This design was run with modified .lib files in place of the original ASAP7 PDK's. Gate delays, capacitances and power were changed (see the excerpt below), so these are not the results of the original ASAP7. The PDK's .lef, .gds and wire RC files are unchanged.

<file path="src/rtl/gate_seq_pkg.sv">
// Shared types and truth-table reference for the gate bank self-test sequencer.
// Defines the FSM states, the vector count and the expected bank output.
package gate_seq_pkg;

    localparam int NUM_VECTORS = 4;
    localparam int GATE_W      = 6;

    typedef enum logic [1:0] {
        IDLE   = 2'd0,
        SETTLE = 2'd1,
        CHECK  = 2'd2,
        DONE   = 2'd3
    } gate_state_e;

    // Bit order: NOT, NOT, OR, AND, XOR, XNOR.
    function automatic logic [GATE_W-1:0] gate_expected(input logic a, input logic b);
        return {~(a ^ b), a ^ b, a & b, a | b, ~a, ~a};
    endfunction

endpackage

</file>
<file path="src/rtl/gate_bank_sequencer.sv">
// Self-test controller: walks the four operand pairs through the gate bank,
// compares each settled result with the truth table and records failures.
module gate_bank_sequencer #(
    parameter int SETTLE_CYCLES = 2,
    parameter int GATE_W        = 6
) (
    input  logic              clk,
    input  logic              rst_n,
    input  logic              start,
    input  logic              abort,
    input  logic [GATE_W-1:0] gate_out,
    output logic              a,
    output logic              b,
    output logic              busy,
    output logic              done,
    output logic              pass,
    output logic [GATE_W-1:0] err_mask,
    output logic              fail_valid,
    output logic [1:0]        fail_vec
);

    import gate_seq_pkg::*;

    gate_state_e       state_q;
    logic [1:0]        vec_q;
    logic [3:0]        cnt_q;
    logic              a_q;
    logic              b_q;
    logic              busy_q;
    logic              done_q;
    logic              pass_q;
    logic [GATE_W-1:0] err_q;
    logic              fv_q;
    logic [1:0]        fvec_q;

    logic [GATE_W-1:0] mism_d;
    logic [GATE_W-1:0] err_d;
    logic [1:0]        vec_d;
    logic              settled_d;
    logic              last_vec_d;

    assign mism_d     = gate_out ^ gate_expected(a_q, b_q);
    assign err_d      = err_q | mism_d;
    assign vec_d      = vec_q + 2'd1;
    assign settled_d  = (cnt_q == 4'(SETTLE_CYCLES - 1));
    assign last_vec_d = (vec_q == 2'(NUM_VECTORS - 1));

    always_ff @(posedge clk or negedge rst_n) begin
        if (!rst_n) begin
            state_q <= IDLE;
            vec_q   <= 2'd0;
            cnt_q   <= 4'd0;
            a_q     <= 1'b0;
            b_q     <= 1'b0;
            busy_q  <= 1'b0;
            done_q  <= 1'b0;
            pass_q  <= 1'b0;
            err_q   <= '0;
            fv_q    <= 1'b0;
            fvec_q  <= 2'd0;
        end else begin
            done_q <= 1'b0;
            unique case (state_q)
                IDLE: begin
                    if (start && !abort) begin
                        state_q <= SETTLE;
                        vec_q   <= 2'd0;
                        cnt_q   <= 4'd0;
                        a_q     <= 1'b0;
                        b_q     <= 1'b0;
                        busy_q  <= 1'b1;
                        pass_q  <= 1'b0;
                        err_q   <= '0;
                        fv_q    <= 1'b0;
                        fvec_q  <= 2'd0;
                    end
                end
                SETTLE: begin
                    if (abort) begin
                        state_q <= IDLE;
                        cnt_q   <= 4'd0;
                        a_q     <= 1'b0;
                        b_q     <= 1'b0;
                        busy_q  <= 1'b0;
                        pass_q  <= 1'b0;
                    end else begin
                        cnt_q <= cnt_q + 4'd1;
                        if (settled_d) begin
                            state_q <= CHECK;
                        end
                    end
                end
                CHECK: begin
                    // An aborted check leaves the partial results untouched.
                    if (abort) begin
                        state_q <= IDLE;
                        cnt_q   <= 4'd0;
                        a_q     <= 1'b0;
                        b_q     <= 1'b0;
                        busy_q  <= 1'b0;
                        pass_q  <= 1'b0;
                    end else begin
                        err_q <= err_d;
                        if (mism_d != '0 && !fv_q) begin
                            fv_q   <= 1'b1;
                            fvec_q <= vec_q;
                        end
                        if (last_vec_d) begin
                            state_q <= DONE;
                            done_q  <= 1'b1;
                            pass_q  <= (err_d == '0);
                        end else begin
                            state_q <= SETTLE;
                            vec_q   <= vec_d;
                            a_q     <= vec_d[1];
                            b_q     <= vec_d[0];
                            cnt_q   <= 4'd0;
                        end
                    end
                end
                DONE: begin
                    state_q <= IDLE;
                    busy_q  <= 1'b0;
                end
                default: begin
                    state_q <= IDLE;
                    busy_q  <= 1'b0;
                end
            endcase
        end
    end

    assign a          = a_q;
    assign b          = b_q;
    assign busy       = busy_q;
    assign done       = done_q;
    assign pass       = pass_q;
    assign err_mask   = err_q;
    assign fail_valid = fv_q;
    assign fail_vec   = fvec_q;

endmodule

</file>
<file path="config.mk">
export PLATFORM = asap7
export DESIGN_NAME = gate_bank_sequencer
export DESIGN_NICKNAME = d
export VERILOG_FILES = /design/src/rtl/gate_seq_pkg.sv /design/src/rtl/gate_bank_sequencer.sv
export SDC_FILE = /design/constraint.sdc
export NUM_CORES = 1
export LEC_CHECK = 0
export BC_NLDM_LIB_FILES = /design/modified/asap7sc7p5t_AO_RVT_FF_nldm_211120.lib /design/modified/asap7sc7p5t_INVBUF_RVT_FF_nldm_220122.lib /design/modified/asap7sc7p5t_OA_RVT_FF_nldm_211120.lib /design/modified/asap7sc7p5t_SIMPLE_RVT_FF_nldm_211120.lib /design/modified/asap7sc7p5t_SEQ_RVT_FF_nldm_220123.lib
export CORE_ASPECT_RATIO = 1.1
export CORE_UTILIZATION = 67
export CORNER = BC
export DETAILED_ROUTE_END_ITERATION = 16
export DONT_BUFFER_PORTS = 1
export GPL_ROUTABILITY_DRIVEN = 1
export PLACE_DENSITY = 0.87
export SYNTH_ARGS = -nofsm -noshare
export SYNTH_HDL_FRONTEND = slang
export SYNTH_SLANG_ARGS = --single-unit
export TNS_END_PERCENT = 30
</file>
<file path="constraint.sdc">
# times in ps, capacitances in fF
create_clock -name clk -period 595 [get_ports clk]
set_clock_uncertainty 5 [all_clocks]
set_input_delay 0 -clock clk [delete_from_list [all_inputs] [get_ports clk]]
set_output_delay 0 -clock clk [all_outputs]
set_load 1 [all_outputs]
</file>
<file path="asap7_excerpts/config.mk">
# Some lines of asap7/config.mk
# The design's config.mk overrides what is set with ?=.
export DONT_USE_CELLS          = *x1p*_ASAP7* *xp*_ASAP7*
export DONT_USE_CELLS          += SDF* ICG*
export IO_PLACER_H             ?= M4
export IO_PLACER_V             ?= M5
export PLACE_DENSITY ?= 0.60
export MIN_ROUTING_LAYER       ?= M2
export MIN_CLK_ROUTING_LAYER   ?= M4
export MAX_ROUTING_LAYER       ?= M7
</file>
<file path="asap7_excerpts/tech.lef">
# Some lines of asap7/lef/asap7_tech_1x_201209.lef
LAYER M2
  TYPE ROUTING ;
  DIRECTION HORIZONTAL ;
  WIDTH 0.018 ;
  PITCH 0.045 0.036 ;
END M2
LAYER M3
  TYPE ROUTING ;
  DIRECTION VERTICAL ;
  PITCH 0.036 ;
  WIDTH 0.018 ;
END M3
LAYER M4
  TYPE ROUTING ;
  DIRECTION HORIZONTAL ;
  PITCH 0.048 ;
  WIDTH 0.024 ;
END M4
LAYER M5
  TYPE ROUTING ;
  DIRECTION VERTICAL ;
  PITCH 0.048 ;
  WIDTH 0.024 ;
END M5
LAYER M6
  TYPE ROUTING ;
  DIRECTION HORIZONTAL ;
  PITCH 0.064 ;
  WIDTH 0.032 ;
END M6
LAYER M7
  TYPE ROUTING ;
  DIRECTION VERTICAL ;
  PITCH 0.064 ;
  WIDTH 0.032 ;
  TYPE ROUTING ;
  DIRECTION VERTICAL ;
END M7
# Some lines of asap7/lef/asap7sc7p5t_28_R_1x_220121a.lef
SITE asap7sc7p5t
  CLASS CORE ;
  SIZE 0.054 BY 0.270 ;
END asap7sc7p5t
</file>
<file path="asap7_excerpts/setRC.tcl">
# Some lines of asap7/setRC.tcl
# Resistance in kohm and capacitance in fF, per um of wire. Final timing uses extracted values instead.
set_layer_rc -layer M2 -resistance 4.62311E-02 -capacitance 1.84542E-01
set_layer_rc -layer M3 -resistance 3.63251E-02 -capacitance 1.53955E-01
set_layer_rc -layer M4 -resistance 2.03083E-02 -capacitance 1.89434E-01
set_layer_rc -layer M5 -resistance 1.93005E-02 -capacitance 1.71593E-01
set_layer_rc -layer M6 -resistance 1.18619E-02 -capacitance 1.76146E-01
set_layer_rc -layer M7 -resistance 1.25311E-02 -capacitance 1.47030E-01
set_wire_rc -signal -resistance 3.23151E-02 -capacitance 1.73323E-01
set_wire_rc -clock -resistance 5.13971E-02 -capacitance 1.44549E-01
</file>
<file path="asap7_excerpts/modified/cells.lib">
/* modified .lib (not the original values) */
/* An excerpt, not the whole library; the values are the modified ones that the flow read. Cells:
   for some kinds of gate, the type with the most total area after synthesis (run 1). Some cells of
   the worst setup path after layout (run 1) are included. Delay tables are given for some arcs of
   that path, cut to the rows and columns near its slews and loads. Where several tables fit an
   arc's edges, the slowest sets its delay; tables that set no delay on this path are left out.
   Further tables are examples, with their first few index points only. Units and nominal
   conditions, the same in each file, are given once. Other cells, attributes and tables are
   omitted. */
/* /design/modified/asap7sc7p5t_AO_RVT_FF_nldm_211120.lib (modified) */
library (asap7sc7p5t_AO_RVT_FF_nldm_211120) {
  delay_model : table_lookup;
  capacitive_load_unit (1,ff);
  leakage_power_unit : "1pW";
  time_unit : "1ps";
  voltage_unit : "1V";
  nom_voltage : 0.77;
  lu_table_template (delay_template_7x7_x1) {
    variable_1 : input_net_transition;
    variable_2 : total_output_net_capacitance;
  }
  power_lut_template (power_template_7x7_x1) {
    variable_1 : input_transition_time;
    variable_2 : total_output_net_capacitance;
  }
  cell (AO21x1_ASAP7_75t_R) {
    area : 0.08748;
    leakage_power () {
      value : 90.2166;
    }
    pin (Y) {
      direction : output;
      function : "(A1 * A2) + (B)";
      max_capacitance : 46.08;
      timing () {
        related_pin : "A2";
        timing_sense : positive_unate;
        timing_type : combinational;
        cell_rise (delay_template_7x7_x1) {
          index_1 ("5, 10");
          index_2 ("0.72, 1.44");
          values ( \
            "17.7184, 20.9651", \
            "19.6954, 22.9376" \
          );
        }
      }
      internal_power () {
        related_pin : "B";
        when : "(!A1 * !A2)";
        rise_power (power_template_7x7_x1) {
          index_1 ("5, 10, 20");
          index_2 ("0.72, 1.44, 2.88");
          values ( \
            "0.153212, 0.16042, 0.166671", \
            "0.145856, 0.151787, 0.158257", \
            "0.141548, 0.146925, 0.153757" \
          );
        }
      }
    }
    pin (A1) {
      direction : input;
      capacitance : 0.75641;
    }
    pin (A2) {
      direction : input;
      capacitance : 0.773691;
    }
    pin (B) {
      direction : input;
      capacitance : 0.774045;
    }
  }
}
/* /design/modified/asap7sc7p5t_INVBUF_RVT_FF_nldm_220122.lib (modified) */
library (asap7sc7p5t_INVBUF_RVT_FF_nldm_211120) {
  lu_table_template (delay_template_7x7_x1) {
    variable_1 : input_net_transition;
    variable_2 : total_output_net_capacitance;
  }
  cell (BUFx2_ASAP7_75t_R) {
    area : 0.0729;
    pin (Y) {
      direction : output;
      function : "A";
      max_capacitance : 92.16;
      timing () {
        related_pin : "A";
        timing_sense : positive_unate;
        timing_type : combinational;
        cell_rise (delay_template_7x7_x1) {
          index_1 ("10, 20");
          index_2 ("1.44, 2.88");
          values ( \
            "20.9875, 24.3556", \
            "24.9772, 28.3243" \
          );
        }
      }
    }
    pin (A) {
      direction : input;
      capacitance : 0.594353;
    }
  }
  cell (BUFx3_ASAP7_75t_R) {
    area : 0.08748;
    leakage_power () {
      value : 139.598;
    }
    pin (Y) {
      direction : output;
      function : "A";
      max_capacitance : 92.16;
    }
    pin (A) {
      direction : input;
      capacitance : 0.714318;
    }
  }
  cell (INVx1_ASAP7_75t_R) {
    area : 0.04374;
    leakage_power () {
      value : 56.426;
    }
    pin (Y) {
      direction : output;
      function : "!A";
      max_capacitance : 46.08;
      timing () {
        related_pin : "A";
        timing_sense : negative_unate;
        timing_type : combinational;
        cell_rise (delay_template_7x7_x1) {
          index_1 ("5, 10, 20");
          index_2 ("0.72, 1.44, 2.88");
          values ( \
            "9.21503, 12.7189, 19.5801", \
            "11.8374, 15.7026, 22.5329", \
            "15.5485, 20.6827, 28.773" \
          );
        }
      }
    }
    pin (A) {
      direction : input;
      capacitance : 0.69739;
    }
  }
}
/* /design/modified/asap7sc7p5t_OA_RVT_FF_nldm_211120.lib (modified) */
library (asap7sc7p5t_OA_RVT_FF_nldm_211120) {
  lu_table_template (delay_template_7x7_x1) {
    variable_1 : input_net_transition;
    variable_2 : total_output_net_capacitance;
  }
  cell (OA21x2_ASAP7_75t_R) {
    area : 0.10206;
    leakage_power () {
      value : 137.336;
    }
    pin (Y) {
      direction : output;
      function : "(A1 * B) + (A2 * B)";
      max_capacitance : 92.16;
      timing () {
        related_pin : "A1";
        timing_sense : positive_unate;
        timing_type : combinational;
        cell_rise (delay_template_7x7_x1) {
          index_1 ("5, 10");
          index_2 ("1.44, 2.88");
          values ( \
            "28.4042, 32.9999", \
            "31.0583, 35.6551" \
          );
        }
      }
    }
    pin (A1) {
      direction : input;
      capacitance : 0.636908;
    }
    pin (A2) {
      direction : input;
      capacitance : 0.667945;
    }
    pin (B) {
      direction : input;
      capacitance : 0.655411;
    }
  }
}
/* /design/modified/asap7sc7p5t_SIMPLE_RVT_FF_nldm_211120.lib (modified) */
library (asap7sc7p5t_SIMPLE_RVT_FF_nldm_250407) {
  lu_table_template (delay_template_7x7) {
    variable_1 : input_net_transition;
    variable_2 : total_output_net_capacitance;
  }
  power_lut_template (power_template_7x7) {
    variable_1 : input_transition_time;
    variable_2 : total_output_net_capacitance;
  }
  cell (AND3x1_ASAP7_75t_R) {
    area : 0.08748;
    cell_leakage_power : 147.664;
    leakage_power () {
      value : 147.664;
    }
    pin (Y) {
      direction : output;
      function : "(A * B * C)";
      max_capacitance : 46.08;
      internal_power () {
        related_pin : "C";
        rise_power (power_template_7x7) {
          index_1 ("5, 10, 20");
          index_2 ("0.72, 1.44");
          values ( \
            "0.293321, 0.301287", \
            "0.284672, 0.292552", \
            "0.276647, 0.281802" \
          );
        }
      }
    }
    pin (A) {
      direction : input;
      capacitance : 0.901584;
    }
    pin (B) {
      direction : input;
      capacitance : 0.845177;
    }
    pin (C) {
      direction : input;
      capacitance : 0.890675;
    }
  }
  cell (AND4x1_ASAP7_75t_R) {
    area : 0.10206;
    pin (Y) {
      direction : output;
      function : "(A * B * C * D)";
      max_capacitance : 46.08;
      timing () {
        related_pin : "B";
        timing_sense : positive_unate;
        timing_type : combinational;
        cell_rise (delay_template_7x7) {
          index_1 ("20, 40, 80");
          index_2 ("0.72, 1.44, 2.88");
          values ( \
            "23.6811, 26.6184, 31.5474", \
            "26.8455, 29.8673, 34.9022", \
            "31.5787, 34.667, 39.7502" \
          );
        }
      }
    }
    pin (A) {
      direction : input;
      capacitance : 0.907474;
    }
    pin (B) {
      direction : input;
      capacitance : 0.847125;
    }
    pin (C) {
      direction : input;
      capacitance : 0.844713;
    }
    pin (D) {
      direction : input;
      capacitance : 0.869477;
    }
  }
  cell (NAND2x1_ASAP7_75t_R) {
    area : 0.08748;
    cell_leakage_power : 91.2785;
    leakage_power () {
      value : 91.2785;
    }
    pin (Y) {
      direction : output;
      function : "(!A) + (!B)";
      max_capacitance : 46.08;
      timing () {
        related_pin : "A";
        timing_sense : negative_unate;
        timing_type : combinational;
        cell_rise (delay_template_7x7) {
          index_1 ("10, 20, 40");
          index_2 ("2.88, 5.76");
          values ( \
            "24.2163, 36.3413", \
            "29.6471, 41.794", \
            "39.3099, 52.9142" \
          );
        }
      }
    }
    pin (A) {
      direction : input;
      capacitance : 1.41346;
    }
    pin (B) {
      direction : input;
      capacitance : 1.41552;
    }
  }
  cell (NOR2x1_ASAP7_75t_R) {
    area : 0.08748;
    cell_leakage_power : 86.6998;
    leakage_power () {
      value : 86.6998;
    }
    pin (Y) {
      direction : output;
      function : "(!A * !B)";
      max_capacitance : 46.08;
      timing () {
        related_pin : "A";
        timing_sense : negative_unate;
        timing_type : combinational;
        cell_rise (delay_template_7x7) {
          index_1 ("5, 10, 20");
          index_2 ("0.72, 1.44");
          values ( \
            "7.89409, 10.0919", \
            "9.31204, 11.58", \
            "11.1388, 13.8429" \
          );
        }
      }
    }
    pin (A) {
      direction : input;
      capacitance : 1.10033;
    }
    pin (B) {
      direction : input;
      capacitance : 1.11523;
    }
  }
  cell (OR3x1_ASAP7_75t_R) {
    area : 0.08748;
    cell_leakage_power : 102.657;
    leakage_power () {
      value : 102.657;
    }
    pin (Y) {
      direction : output;
      function : "(A) + (B) + (C)";
      max_capacitance : 46.08;
      timing () {
        related_pin : "C";
        timing_sense : positive_unate;
        timing_type : combinational;
        cell_fall (delay_template_7x7) {
          index_1 ("40, 80");
          index_2 ("1.44, 2.88");
          values ( \
            "30.0021, 34.7798", \
            "34.4607, 39.3791" \
          );
        }
      }
    }
    pin (A) {
      direction : input;
      capacitance : 0.712528;
    }
    pin (B) {
      direction : input;
      capacitance : 0.668374;
    }
    pin (C) {
      direction : input;
      capacitance : 0.704432;
    }
  }
  cell (TIEHIx1_ASAP7_75t_R) {
    area : 0.04374;
    cell_leakage_power : 1.1416;
    leakage_power () {
      value : 1.1416;
    }
    pin (H) {
      direction : output;
      function : "1";
    }
  }
  cell (XNOR2x1_ASAP7_75t_R) {
    area : 0.17496;
    pin (Y) {
      direction : output;
      function : "(A * B) + (!A * !B)";
      max_capacitance : 46.08;
      timing () {
        related_pin : "B";
        timing_sense : positive_unate;
        timing_type : combinational;
        when : "A";
        cell_fall (delay_template_7x7) {
          index_1 ("80, 160, 320");
          index_2 ("2.88, 5.76, 11.52");
          values ( \
            "53.7144, 63.551, 82.6478", \
            "67.7751, 77.7516, 96.7379", \
            "88.1556, 98.3967, 117.327" \
          );
        }
      }
    }
    pin (A) {
      direction : input;
      capacitance : 1.59716;
    }
    pin (B) {
      direction : input;
      capacitance : 1.61428;
    }
  }
  cell (XOR2x2_ASAP7_75t_R) {
    area : 0.16038;
    cell_leakage_power : 287.05;
    leakage_power () {
      value : 287.05;
    }
    pin (Y) {
      direction : output;
      function : "(A * !B) + (!A * B)";
      max_capacitance : 92.16;
    }
    pin (A) {
      direction : input;
      capacitance : 0.946035;
    }
    pin (B) {
      direction : input;
      capacitance : 1.02765;
    }
  }
}
/* /design/modified/asap7sc7p5t_SEQ_RVT_FF_nldm_220123.lib (modified) */
library (asap7sc7p5t_SEQ_RVT_FF_nldm_220123) {
  lu_table_template (delay_template_7x7) {
    variable_1 : input_net_transition;
    variable_2 : total_output_net_capacitance;
  }
  power_lut_template (passive_power_template_7x1) {
    variable_1 : input_transition_time;
  }
  cell (DFFASRHQNx1_ASAP7_75t_R) {
    area : 0.37908;
    leakage_power () {
      value : 408.036;
    }
    pin (QN) {
      direction : output;
      function : "IQN";
      max_capacitance : 46.08;
      timing () {
        related_pin : "CLK";
        timing_sense : non_unate;
        timing_type : rising_edge;
        cell_fall (delay_template_7x7) {
          index_1 ("40, 80");
          index_2 ("5.76, 11.52");
          values ( \
            "98.6106, 122.234", \
            "106.982, 130.631" \
          );
        }
      }
    }
    pin (CLK) {
      direction : input;
      capacitance : 0.618877;
      internal_power () {
        when : "(!D * !RESETN * !SETN * !QN)";
        rise_power (passive_power_template_7x1) {
          index_1 ("5, 10, 20");
          values ( \
            "0.22746, 0.224169, 0.220981" \
          );
        }
      }
    }
    pin (D) {
      direction : input;
      capacitance : 0.766818;
    }
    pin (RESETN) {
      direction : input;
      capacitance : 0.987578;
    }
    pin (SETN) {
      direction : input;
      capacitance : 1.43229;
    }
    ff (IQN,IQNN) {
      clear : "!SETN";
      clocked_on : "CLK";
      next_state : "!D";
      preset : "!RESETN";
    }
  }
}
</file>
(results with the modified .lib)
### The excerpt's cells in the synthesized netlist (run 1)

Cells by type:

| library cell | count | area (µm²) |
|---|---|---|
| DFFASRHQNx1 | 22 | 8.340 |
| AO21x1 | 15 | 1.312 |
| AND3x1 | 12 | 1.050 |
| INVx1 | 21 | 0.919 |
| OA21x2 | 8 | 0.816 |
| XOR2x2 | 5 | 0.802 |
| NAND2x1 | 6 | 0.525 |
| NOR2x1 | 5 | 0.437 |
| OR3x1 | 5 | 0.437 |
| AND4x1 | 4 | 0.408 |
| BUFx3 | 3 | 0.262 |
| BUFx2 | 3 | 0.219 |
| XNOR2x1 | 1 | 0.175 |
| TIEHIx1 | 1 | 0.044 |
| other types (18) | 43 | 5.059 |
| total | 154 | 20.806 |

### Slew, load and delay along the final worst setup path (run 1)

With extracted wires. A load is pins plus wire; the timer also models wire resistance, so a delay can differ from the table's value at that load.

| start of the path | value |
|---|---|
| path kind | reg2reg |
| launch clock arrival | 53.0 ps |

Arc by arc:

| library cell | arc | edge in and out | input wire delay (ps) | input slew (ps) | load capacitance (fF) | cell delay (ps) |
|---|---|---|---|---|---|---|
| DFFASRHQNx1 | CLK->QN | rise->fall | 0.0 | 42.5 | 11.38 | 121.7 |
| XNOR2x1 | B->Y | fall->fall | 1.0 | 105.1 | 4.60 | 63.8 |
| OR3x1 | C->Y | fall->fall | 0.5 | 66.3 | 2.16 | 35.3 |
| NAND2x1 | A->Y | fall->rise | 0.1 | 18.4 | 3.08 | 29.5 |
| AND4x1 | B->Y | rise->rise | 0.3 | 42.4 | 0.88 | 27.8 |
| BUFx2 | A->Y | rise->rise | 0.1 | 12.0 | 0.94 | 20.6 |
| AO21x1 | A2->Y | rise->rise | 0.1 | 9.0 | 0.67 | 19.1 |
| BUFx2 | A->Y | rise->rise | 0.1 | 11.0 | 0.91 | 20.1 |

| end of the path | value |
|---|---|
| data arrival time | 393.1 ps |
| required time | 626.3 ps |
| setup slack | 233.2 ps |

(results with the modified .lib)
==> results of run 1 <==
==> final cells by class <==
class | instances | area share (%)
clock buffers | 3 | 0.907
tie cells | 22 | 3.99
multi-input cells | 97 | 43.3
flip-flops and latches | 22 | 34.6
repair buffers | 23 | 6.96
well taps | 42 | 5.08
inverters | 26 | 5.14
==> state kept, by name, indices dropped and copies added, names as in the netlist <==
| register | flops |
|---|---|
| cnt_q | 4 |
| state_q | 2 |
| a | 1 |
| busy | 1 |
| b | 1 |
| fail_vec | 2 |
| vec_q | 2 |
| pass | 1 |
| fail_valid | 1 |
| err_mask | 6 |
| done | 1 |
==> timing repair <==
action                                 4_1_cts  5_1_grt
endpoints found under the hold margin       43        0
resized for setup                            0        0
hold buffers                                23        0
==> cell usage after synthesis <==
master	instances	area, sq um
DFFASRHQNx1	22	8.34
INVx1	21	0.919
AO21x1	15	1.31
AND3x1	12	1.05
OA21x2	8	0.816
AND2x2	7	0.612
NAND2x1	6	0.525
NOR2x1	5	0.437
OR3x1	5	0.437
XOR2x2	5	0.802
AND4x1	4	0.408
AO32x1	4	0.467
INVx2	4	0.233
OAI22x1	4	0.583
XNOR2x2	4	0.642
AOI21x1	3	0.350
BUFx2	3	0.219
BUFx3	3	0.262
AO221x2	2	0.321
AOI22x1	2	0.292
OA211x2	2	0.233
OAI21x1	2	0.233
OR4x1	2	0.204
AO22x2	1	0.146
BUFx4f	1	0.117
BUFx6f	1	0.146
INVx4	1	0.0875
NAND3x1	1	0.160
OA22x2	1	0.146
OR2x2	1	0.0875
TIEHIx1	1	0.0437
XNOR2x1	1	0.175
==> power by group through the flow <==
stage / logic, mW / clock network [mW] / registers [mW]
detailed placement: 0.0687 / 0 / 0.0570
global placement: 0.0677 / 0 / 0.0564
CTS: 0.0765 / 0.0263 / 0.0560
global route: 0.0802 / 0.0270 / 0.0571
finish: 0.0769 / 0.0258 / 0.0564
floorplan: 0.0743 / 0 / 0.0491
==> worst paths after layout <==
path / depth (start not counted) / to / startpoint / slack, ps
hold reg to reg: 1 / fail_valid / fail_valid / 64
setup reg to reg: 7 / pass / a / 233
max in group asynchronous: 4 / err_mask[3] / rst_n / 554
hold / removal: 4 / err_mask[4] / rst_n / -2
min in group clk: 4 / cnt_q[0] / start / 3
setup / recovery: 7 / pass / a / 233
==> kinds of logic after synthesis <==
family | synth area share [%]
AO/OA/AOI/OAI | 23.5
XOR/XNOR | 7.78
buffers and inverters | 9.53
flip-flops | 40.1
other | 0.210
AND/OR/NAND/NOR | 18.9
==> critical path, cell delays in order, from the launching register on <==
cell,delay [ps]
DFFASRHQNx1,122
XNOR2x1,64
OR3x1,35
NAND2x1,30
AND4x1,28
BUFx2,21
AO21x1,19
BUFx2,20
==> routing by layer <==
metal  up-vias  wire length [um]  track usage, %
M4          20                43            2.56
M2         813               126            18.6
M7           -                 0               0
M3         127               206            19.3
M6           0                 0               0
M1         577                 -               -
M5           0                13            2.97
==> results.py, run 1 <==
metrics = {
    "floorplan": {
        "pin_count": 24,
        "dieArea_sq_um": 57.4,
        "die_y_um": 7.84,
        "rows": 21,
        "coreArea_sq_um": 29.7,
        "die_x_um": 7.31,
        "start_util_pct": 70.1,
    },
    "clocking": {
        "root_buffer": "BUFx2",
        "cts_inserted_buffers": 3,
        "clk_latency_ps": 53,
        "path_clk_slew_ps": 43,
        "cts_tree": "built",
        "clockBufferDepth": 2,
        "htreeDepth": 1,
        "postCtsSetupRepairBufs": 0,
        "cts_sinks": 22,
    },
    "timing": {
        "finalMaxSlewViolations": 0,
        "period_needed_ps": 362,
        "relSlewSlack_pct": 62.4,
        "period_share_pct": 60.8,
        "setup_ws_ps": 233,
        "tns_ps": 0,
        "hold-worst-slack_ps": -1.78,
        "final-setup-viol-count": 0,
        "max_freq_mhz": 2760,
        "hold_viol": 7,
        "tightest_slew_ps": 120,
        "rsz0062_at_grt": "no",
    },
    "pwr": {
        "power_frac_clock_pct": 16.2,
        "switching_share_pct": 48.8,
        "peakVddDrop_mv": 4.17,
        "p_per_area_nw_per_um2": 6600,
        "seqPwrFrac_pct": 35.5,
        "power_leakage_nw": 19.2,
        "combPwrFrac_pct": 48.3,
        "intPower_uw": 81.4,
        "p_switching_uw": 77.6,
        "power_uw": 159,
    },
    "cells_and_area": {
        "fin_util_pct": 81.1,
        "diodes": 0,
        "nets": 205,
        "num-fill-cells": 136,
        "final_cell_count_no_fill": 235,
        "seqCellArea_sq_um": 8.34,
        "final_common_cell": "BUFx2",
        "syn2layout_area_growth_pct": 15.8,
        "drive_above_1_share_pct": 32.1,
        "design_area_sq_um": 24.1,
        "final_cell_mix": "26 x BUFx2, 22 x DFFASRHQNx1, 22 x TIEHIx1",
        "multi_input_area_sq_um": 10.4,
    },
    "route": {
        "wirelength_um": 389,
        "wl_per_cell_um": 1.66,
        "first_pass_iters": 4,
        "via_count": 1537,
        "drt_iter0_drc": 61,
        "drc": 0,
        "postRouteAntennaNets": 0,
        "via_per_inst": 6.54,
    },
    "placement": {
        "hpwl_um": 285,
        "post_dp_cell_area_sq_um": 22.2,
        "port_buffers": 0,
        "gp_congestion": 0.510,
        "dp_cells": 209,
        "place_ws_ps": 247,
    },
    "worst_hold_path": {
        "hold_path_class": "input port to asynchronous set/reset pin",
    },
    "status": {
        "outcome": "finished, violations left",
        "violations": "negative hold slack",
    },
    "grt": {
        "grt_max_degree": 23,
        "gr-total-overflow": 0,
        "grt_pass1_vias": 1485,
        "grt_pass1_wl_um": 646,
        "grt.total_usage_pct": 8.91,
    },
    "worst_setup_path": {
        "critical_path_class": "flop to flop",
        "cp.arrival_ps": 393,
        "crit_required_ps": 626,
        "endpoint_kind": "flop",
        "crit_fanout": 10,
        "cp-start-kind": "flop",
    },
    "yosys": {
        "ys_ff_latch": 22,
        "syn_inst": 154,
        "ys_warn_count": 1,
        "yosysUniqueCellTypes": 32,
        "synth_area_per_cell_sq_um": 0.135,
        "seq_area_frac_synth_pct": 40.1,
        "syn-cell-area_sq_um": 20.8,
    },
    "flow_run": {
        "max_cap_viol_count": 0,
    },
}
Note: power is estimated with default switching activity, not from simulation.
==> run 2: changes to the inputs <==
- CORE_UTILIZATION: 67 -> 62
- PLACE_DENSITY: 0.87 -> 0.81
- clock period: 595 -> 340 ps (I/O delays scaled with it)
(results with the modified .lib)
==> results.py, run 2 (synthesis results as in run 1) <==
metrics = {
    "route": {
        "via_per_inst": 6.48,
        "via_count": 1561,
        "routed.top_layer": "M5",
        "wl_per_cell_um": 1.60,
        "wirelength_um": 386,
        "drc": 0,
        "dr_wl_m4_um": 40,
        "postRouteAntennaNets": 0,
        "wl_m3_um": 205,
        "routedLengthm2_um": 128,
        "first_pass_iters": 3,
        "drt_iter0_drc": 29,
    },
    "timing": {
        "tightest_slew_ps": 125,
        "finalMaxSlewViolations": 0,
        "period_share_pct": 94.0,
        "hold_viol": 0,
        "max_freq_mhz": 3130,
        "period_needed_ps": 320,
        "relSlewSlack_pct": 61.0,
        "tns_ps": 0,
        "final-setup-viol-count": 0,
        "rsz0062_at_grt": "no",
    },
    "pwr": {
        "combPwrFrac_pct": 51.0,
        "peakVddDrop_mv": 6.55,
        "power_uw": 283,
        "seqPwrFrac_pct": 32.9,
        "p_switching_uw": 137,
        "power_frac_clock_pct": 16.1,
        "switching_share_pct": 48.5,
        "intPower_uw": 146,
        "power_leakage_nw": 19.7,
        "p_per_area_nw_per_um2": 11500,
    },
    "worst_setup_path": {
        "critical_path_class": "flop to flop",
        "crit_required_ps": 375,
        "cp-start-kind": "flop",
        "endpoint_kind": "flop",
        "timing.rr.start": "a",
        "cp.arrival_ps": 354,
        "cp-startpoint": "a",
        "crit_fanout": 9,
    },
    "floorplan": {
        "start_util_pct": 64.2,
        "dieArea_sq_um": 60.7,
        "die_y_um": 8.08,
        "coreArea_sq_um": 32.4,
        "die_x_um": 7.52,
        "rows": 22,
        "pin_count": 24,
    },
    "grt": {
        "grt_max_degree": 23,
        "gr-total-overflow": 0,
        "grt_pass1_vias": 1480,
        "grt_pass1_wl_um": 658,
        "grt.total_usage_pct": 8.06,
    },
    "cells_and_area": {
        "final_cell_mix": "26 x BUFx2, 22 x DFFASRHQNx1, 22 x TIEHIx1",
        "nets": 209,
        "drive_above_1_share_pct": 33.5,
        "largest_reg_flops": 6,
        "diodes": 0,
        "final_common_cell": "BUFx2",
        "syn2layout_area_growth_pct": 17.8,
        "fin_util_pct": 75.7,
        "design_area_sq_um": 24.5,
        "num-fill-cells": 188,
    },
    "clocking": {
        "htreeDepth": 1,
        "clockBufferDepth": 2,
        "cts_tree": "built",
        "root_buffer": "BUFx2",
        "cts_sinks": 22,
        "cts_resized": 0,
        "cts_inserted_buffers": 3,
        "clk_latency_ps": 55,
        "path_clk_slew_ps": 44,
        "cts_hold_buf": 23,
        "postCtsSetupRepairBufs": 0,
    },
    "status": {
        "outcome": "finished clean",
    },
    "placement": {
        "post_dp_cell_area_sq_um": 22.6,
        "hpwl_um": 297,
        "port_buffers": 0,
        "gp_congestion": 0.508,
    },
    "flow_run": {
        "max_cap_viol_count": 0,
    },
    "worst_hold_path": {
        "hold_path_class": "input port to asynchronous set/reset pin",
    },
}
run 2: cell types whose count changed in the layout (fill, tap and decap cells not counted), sizes merged:
| cell | before | now |
|---|---|---|
| BUF | 26 | 30 |
run 2: worst paths after layout:
kind,cells past startpoint,end,slack [ps]
max,8,pass,20
min,4,vec_q[1],0.4
max reg2reg,8,pass,20
min reg2reg,1,err_mask[2],65
max in group asynchronous,4,fail_vec[0],295
min in group clk,5,fail_vec[0],0.5
run 2: metal layers:
layer / track usage, % / vias up
M7: 0 / -
M6: 0 / 0
M5: 2.24 / 0
M4: 2.29 / 17
M3: 16.9 / 106
M2: 17.8 / 853
M1: - / 585
run 2: critical path: stages (launching register included):
cell and delay, ps:
DFFASRHQNx1 83, BUFx3 42, XOR2x2 47, AO21x1 22, AO21x1 23, AND4x1 23, BUFx2 20, AO21x1 19
BUFx2 20
run 2: area by class of cell:
cell class                 instances  area [sq um]  share of cell area [%]
clock buffer                       3         0.219                   0.892
inverter                          26          1.24                    5.06
multi-input combinational         97          10.4                    42.6
sequential                        22          8.34                    34.0
tap                               44          1.28                    5.23
tie                               22         0.962                    3.93
timing repair buffer              27          2.03                    8.27
run 2: power groups by stage:
stage	sequential [mW]	combinational [mW]	clock, mW
2_1_floorplan	0.0859	0.130	0
3_3_place_gp	0.0937	0.128	0
3_5_place_dp	0.0943	0.130	0
4_1_cts	0.0928	0.144	0.0461
5_1_grt	0.0947	0.151	0.0477
6_report	0.0931	0.144	0.0455
run 2: per-stage QoR:
stage          instances  hold slack, ps  setup WS [ps]
3_3_place_gp         215           -30.5           37.1
4_1_cts              241            1.07           21.5
6_report             241           0.364           20.3
3_5_place_dp         215           -30.5           31.0
2_1_floorplan        175           -30.7           34.5
5_1_grt              241            1.45           11.3
==> run 3: changes to the inputs <==
==> constraint.sdc (replaced) <==
# times in ps, capacitances in fF
create_clock -name clk -period 340 [get_ports clk]
set_clock_uncertainty 5 [all_clocks]
set_input_delay 68 -clock clk [delete_from_list [all_inputs] [get_ports clk]]
set_output_delay 68 -clock clk [all_outputs]
set_load 1 [all_outputs]
(results with the modified .lib)
==> results.py, run 3 (synthesis results as in run 1) <==
metrics = {
    "timing": {
        "period_share_pct": 93.5,
        "max_freq_mhz": 3150,
        "final-setup-viol-count": 0,
        "period_needed_ps": 318,
        "hold-worst-slack_ps": 10.3,
        "tns_ps": 0,
        "rsz0062_at_grt": "no",
        "hold_viol": 0,
        "finalMaxSlewViolations": 0,
        "relSlewSlack_pct": 61.6,
        "tightest_slew_ps": 123,
    },
    "clocking": {
        "htreeDepth": 1,
        "path_clk_slew_ps": 41,
        "clockBufferDepth": 2,
        "cts_resized": 0,
        "cts_sinks": 22,
        "cts_inserted_buffers": 3,
        "root_buffer": "BUFx2",
        "cts_hold_buf": 1,
        "postCtsSetupRepairBufs": 0,
        "clk_latency_ps": 55,
        "cts_tree": "built",
    },
    "placement": {
        "post_dp_cell_area_sq_um": 22.6,
        "hpwl_um": 297,
        "gp_congestion": 0.508,
        "port_buffers": 0,
    },
    "worst_setup_path": {
        "critical_path_class": "flop to flop",
        "crit_fanout": 6,
        "critPathMaxStageDelay_ps": 93,
        "path_buf_inv": 1,
        "cp-start-kind": "flop",
        "rr_endpoint": "cnt_q[3]",
        "timing.rr.start": "state_q[0]",
        "cp.arrival_ps": 353,
        "reg2reg_depth": 6,
        "worstPathCellList": "INVx1, AO21x1, AOI22x1, OR4x1, XOR2x2, AND2x2",
        "endpoint_kind": "flop",
        "crit_required_ps": 376,
        "critPathTopFamily": "flip-flops",
        "rrSetupSlack_ps": 22,
        "slowest_stage": "DFFASRHQNx1",
    },
    "cells_and_area": {
        "syn2layout_area_growth_pct": 10.1,
        "largest_reg_flops": 6,
        "nets": 187,
        "num-fill-cells": 200,
        "final_cell_mix": "22 x DFFASRHQNx1, 22 x TIEHIx1, 21 x INVx1",
        "diodes": 0,
        "design_area_sq_um": 22.9,
        "drive_above_1_share_pct": 25.1,
    },
    "grt": {
        "gr-total-overflow": 0,
        "grt.total_usage_pct": 7.59,
        "grt_pass1_vias": 1370,
        "grt_max_degree": 23,
        "grt_pass1_wl_um": 612,
    },
    "worst_hold_path": {
        "holdCritStartpoint": "abort",
        "whs_path_depth": 2,
        "hold_end": "state_q[0]",
        "hold_path_class": "input port to flop",
    },
    "pwr": {
        "power_leakage_nw": 18.6,
        "power_uw": 272,
        "p_per_area_nw_per_um2": 11900,
        "peakVddDrop_mv": 5.82,
    },
    "floorplan": {
        "dieArea_sq_um": 60.7,
        "pin_count": 24,
        "start_util_pct": 64.2,
        "die_y_um": 8.08,
        "coreArea_sq_um": 32.4,
        "die_x_um": 7.52,
        "rows": 22,
    },
    "route": {
        "postRouteAntennaNets": 0,
        "drc": 0,
        "first_pass_iters": 2,
        "wirelength_um": 361,
        "drt_iter0_drc": 24,
        "wl_per_cell_um": 1.65,
        "via_per_inst": 6.72,
        "via_count": 1471,
    },
    "status": {
        "outcome": "finished clean",
    },
    "flow_run": {
        "max_cap_viol_count": 0,
    },
}
run 3: cell types whose count changed in the layout (fill, tap and decap cells not counted), sizes merged:
cell,previous run,this run
BUF,30,8
run 3: where the power goes:
| part | switching (mW) | internal, mW | leakage (nW) |
|---|---|---|---|
| clock network | 0.0322 | 0.0133 | 0.140 |
| registers | 0.0257 | 0.0673 | 4.95 |
| logic | 0.0745 | 0.0586 | 13.5 |
run 3: layout make-up:
type / instances / area [sq um] / share of cell area [%]
clock buffers: 3 / 0.219 / 0.955
inverters: 26 / 1.24 / 5.41
multi-input cells: 97 / 10.4 / 45.6
flip-flops and latches: 22 / 8.34 / 36.4
well taps: 44 / 1.28 / 5.60
tie cells: 22 / 0.962 / 4.20
repair buffers: 5 / 0.423 / 1.85
run 3: per-layer routing:
layer	global-route usage, %	wire (um)	up-vias
M1	-	-	541
M2	17.0	120	799
M3	15.2	184	115
M4	2.22	39	16
M5	2.64	16	0
M6	0	0	0
M7	0	0	-
run 3: through the flow:
step	std cells	utilization [%]	setup slack (ps)
floorplan	175	-	34.5
global placement	215	69.8	37.1
detailed placement	215	69.8	31.0
CTS	219	70.7	24.4
global route	219	70.7	12.2
finish	219	70.7	22.1
run 3: worst max path at each step:
stage / start / endpoint / cells past startpoint
after CTS: state_q[0] / cnt_q[3] / 6
after floorplan: state_q[1] / fail_vec[1] / 6
after detailed placement: state_q[0] / cnt_q[3] / 6
after global placement: state_q[0] / cnt_q[3] / 6
after global routing: state_q[0] / cnt_q[3] / 6
final: state_q[0] / cnt_q[3] / 6
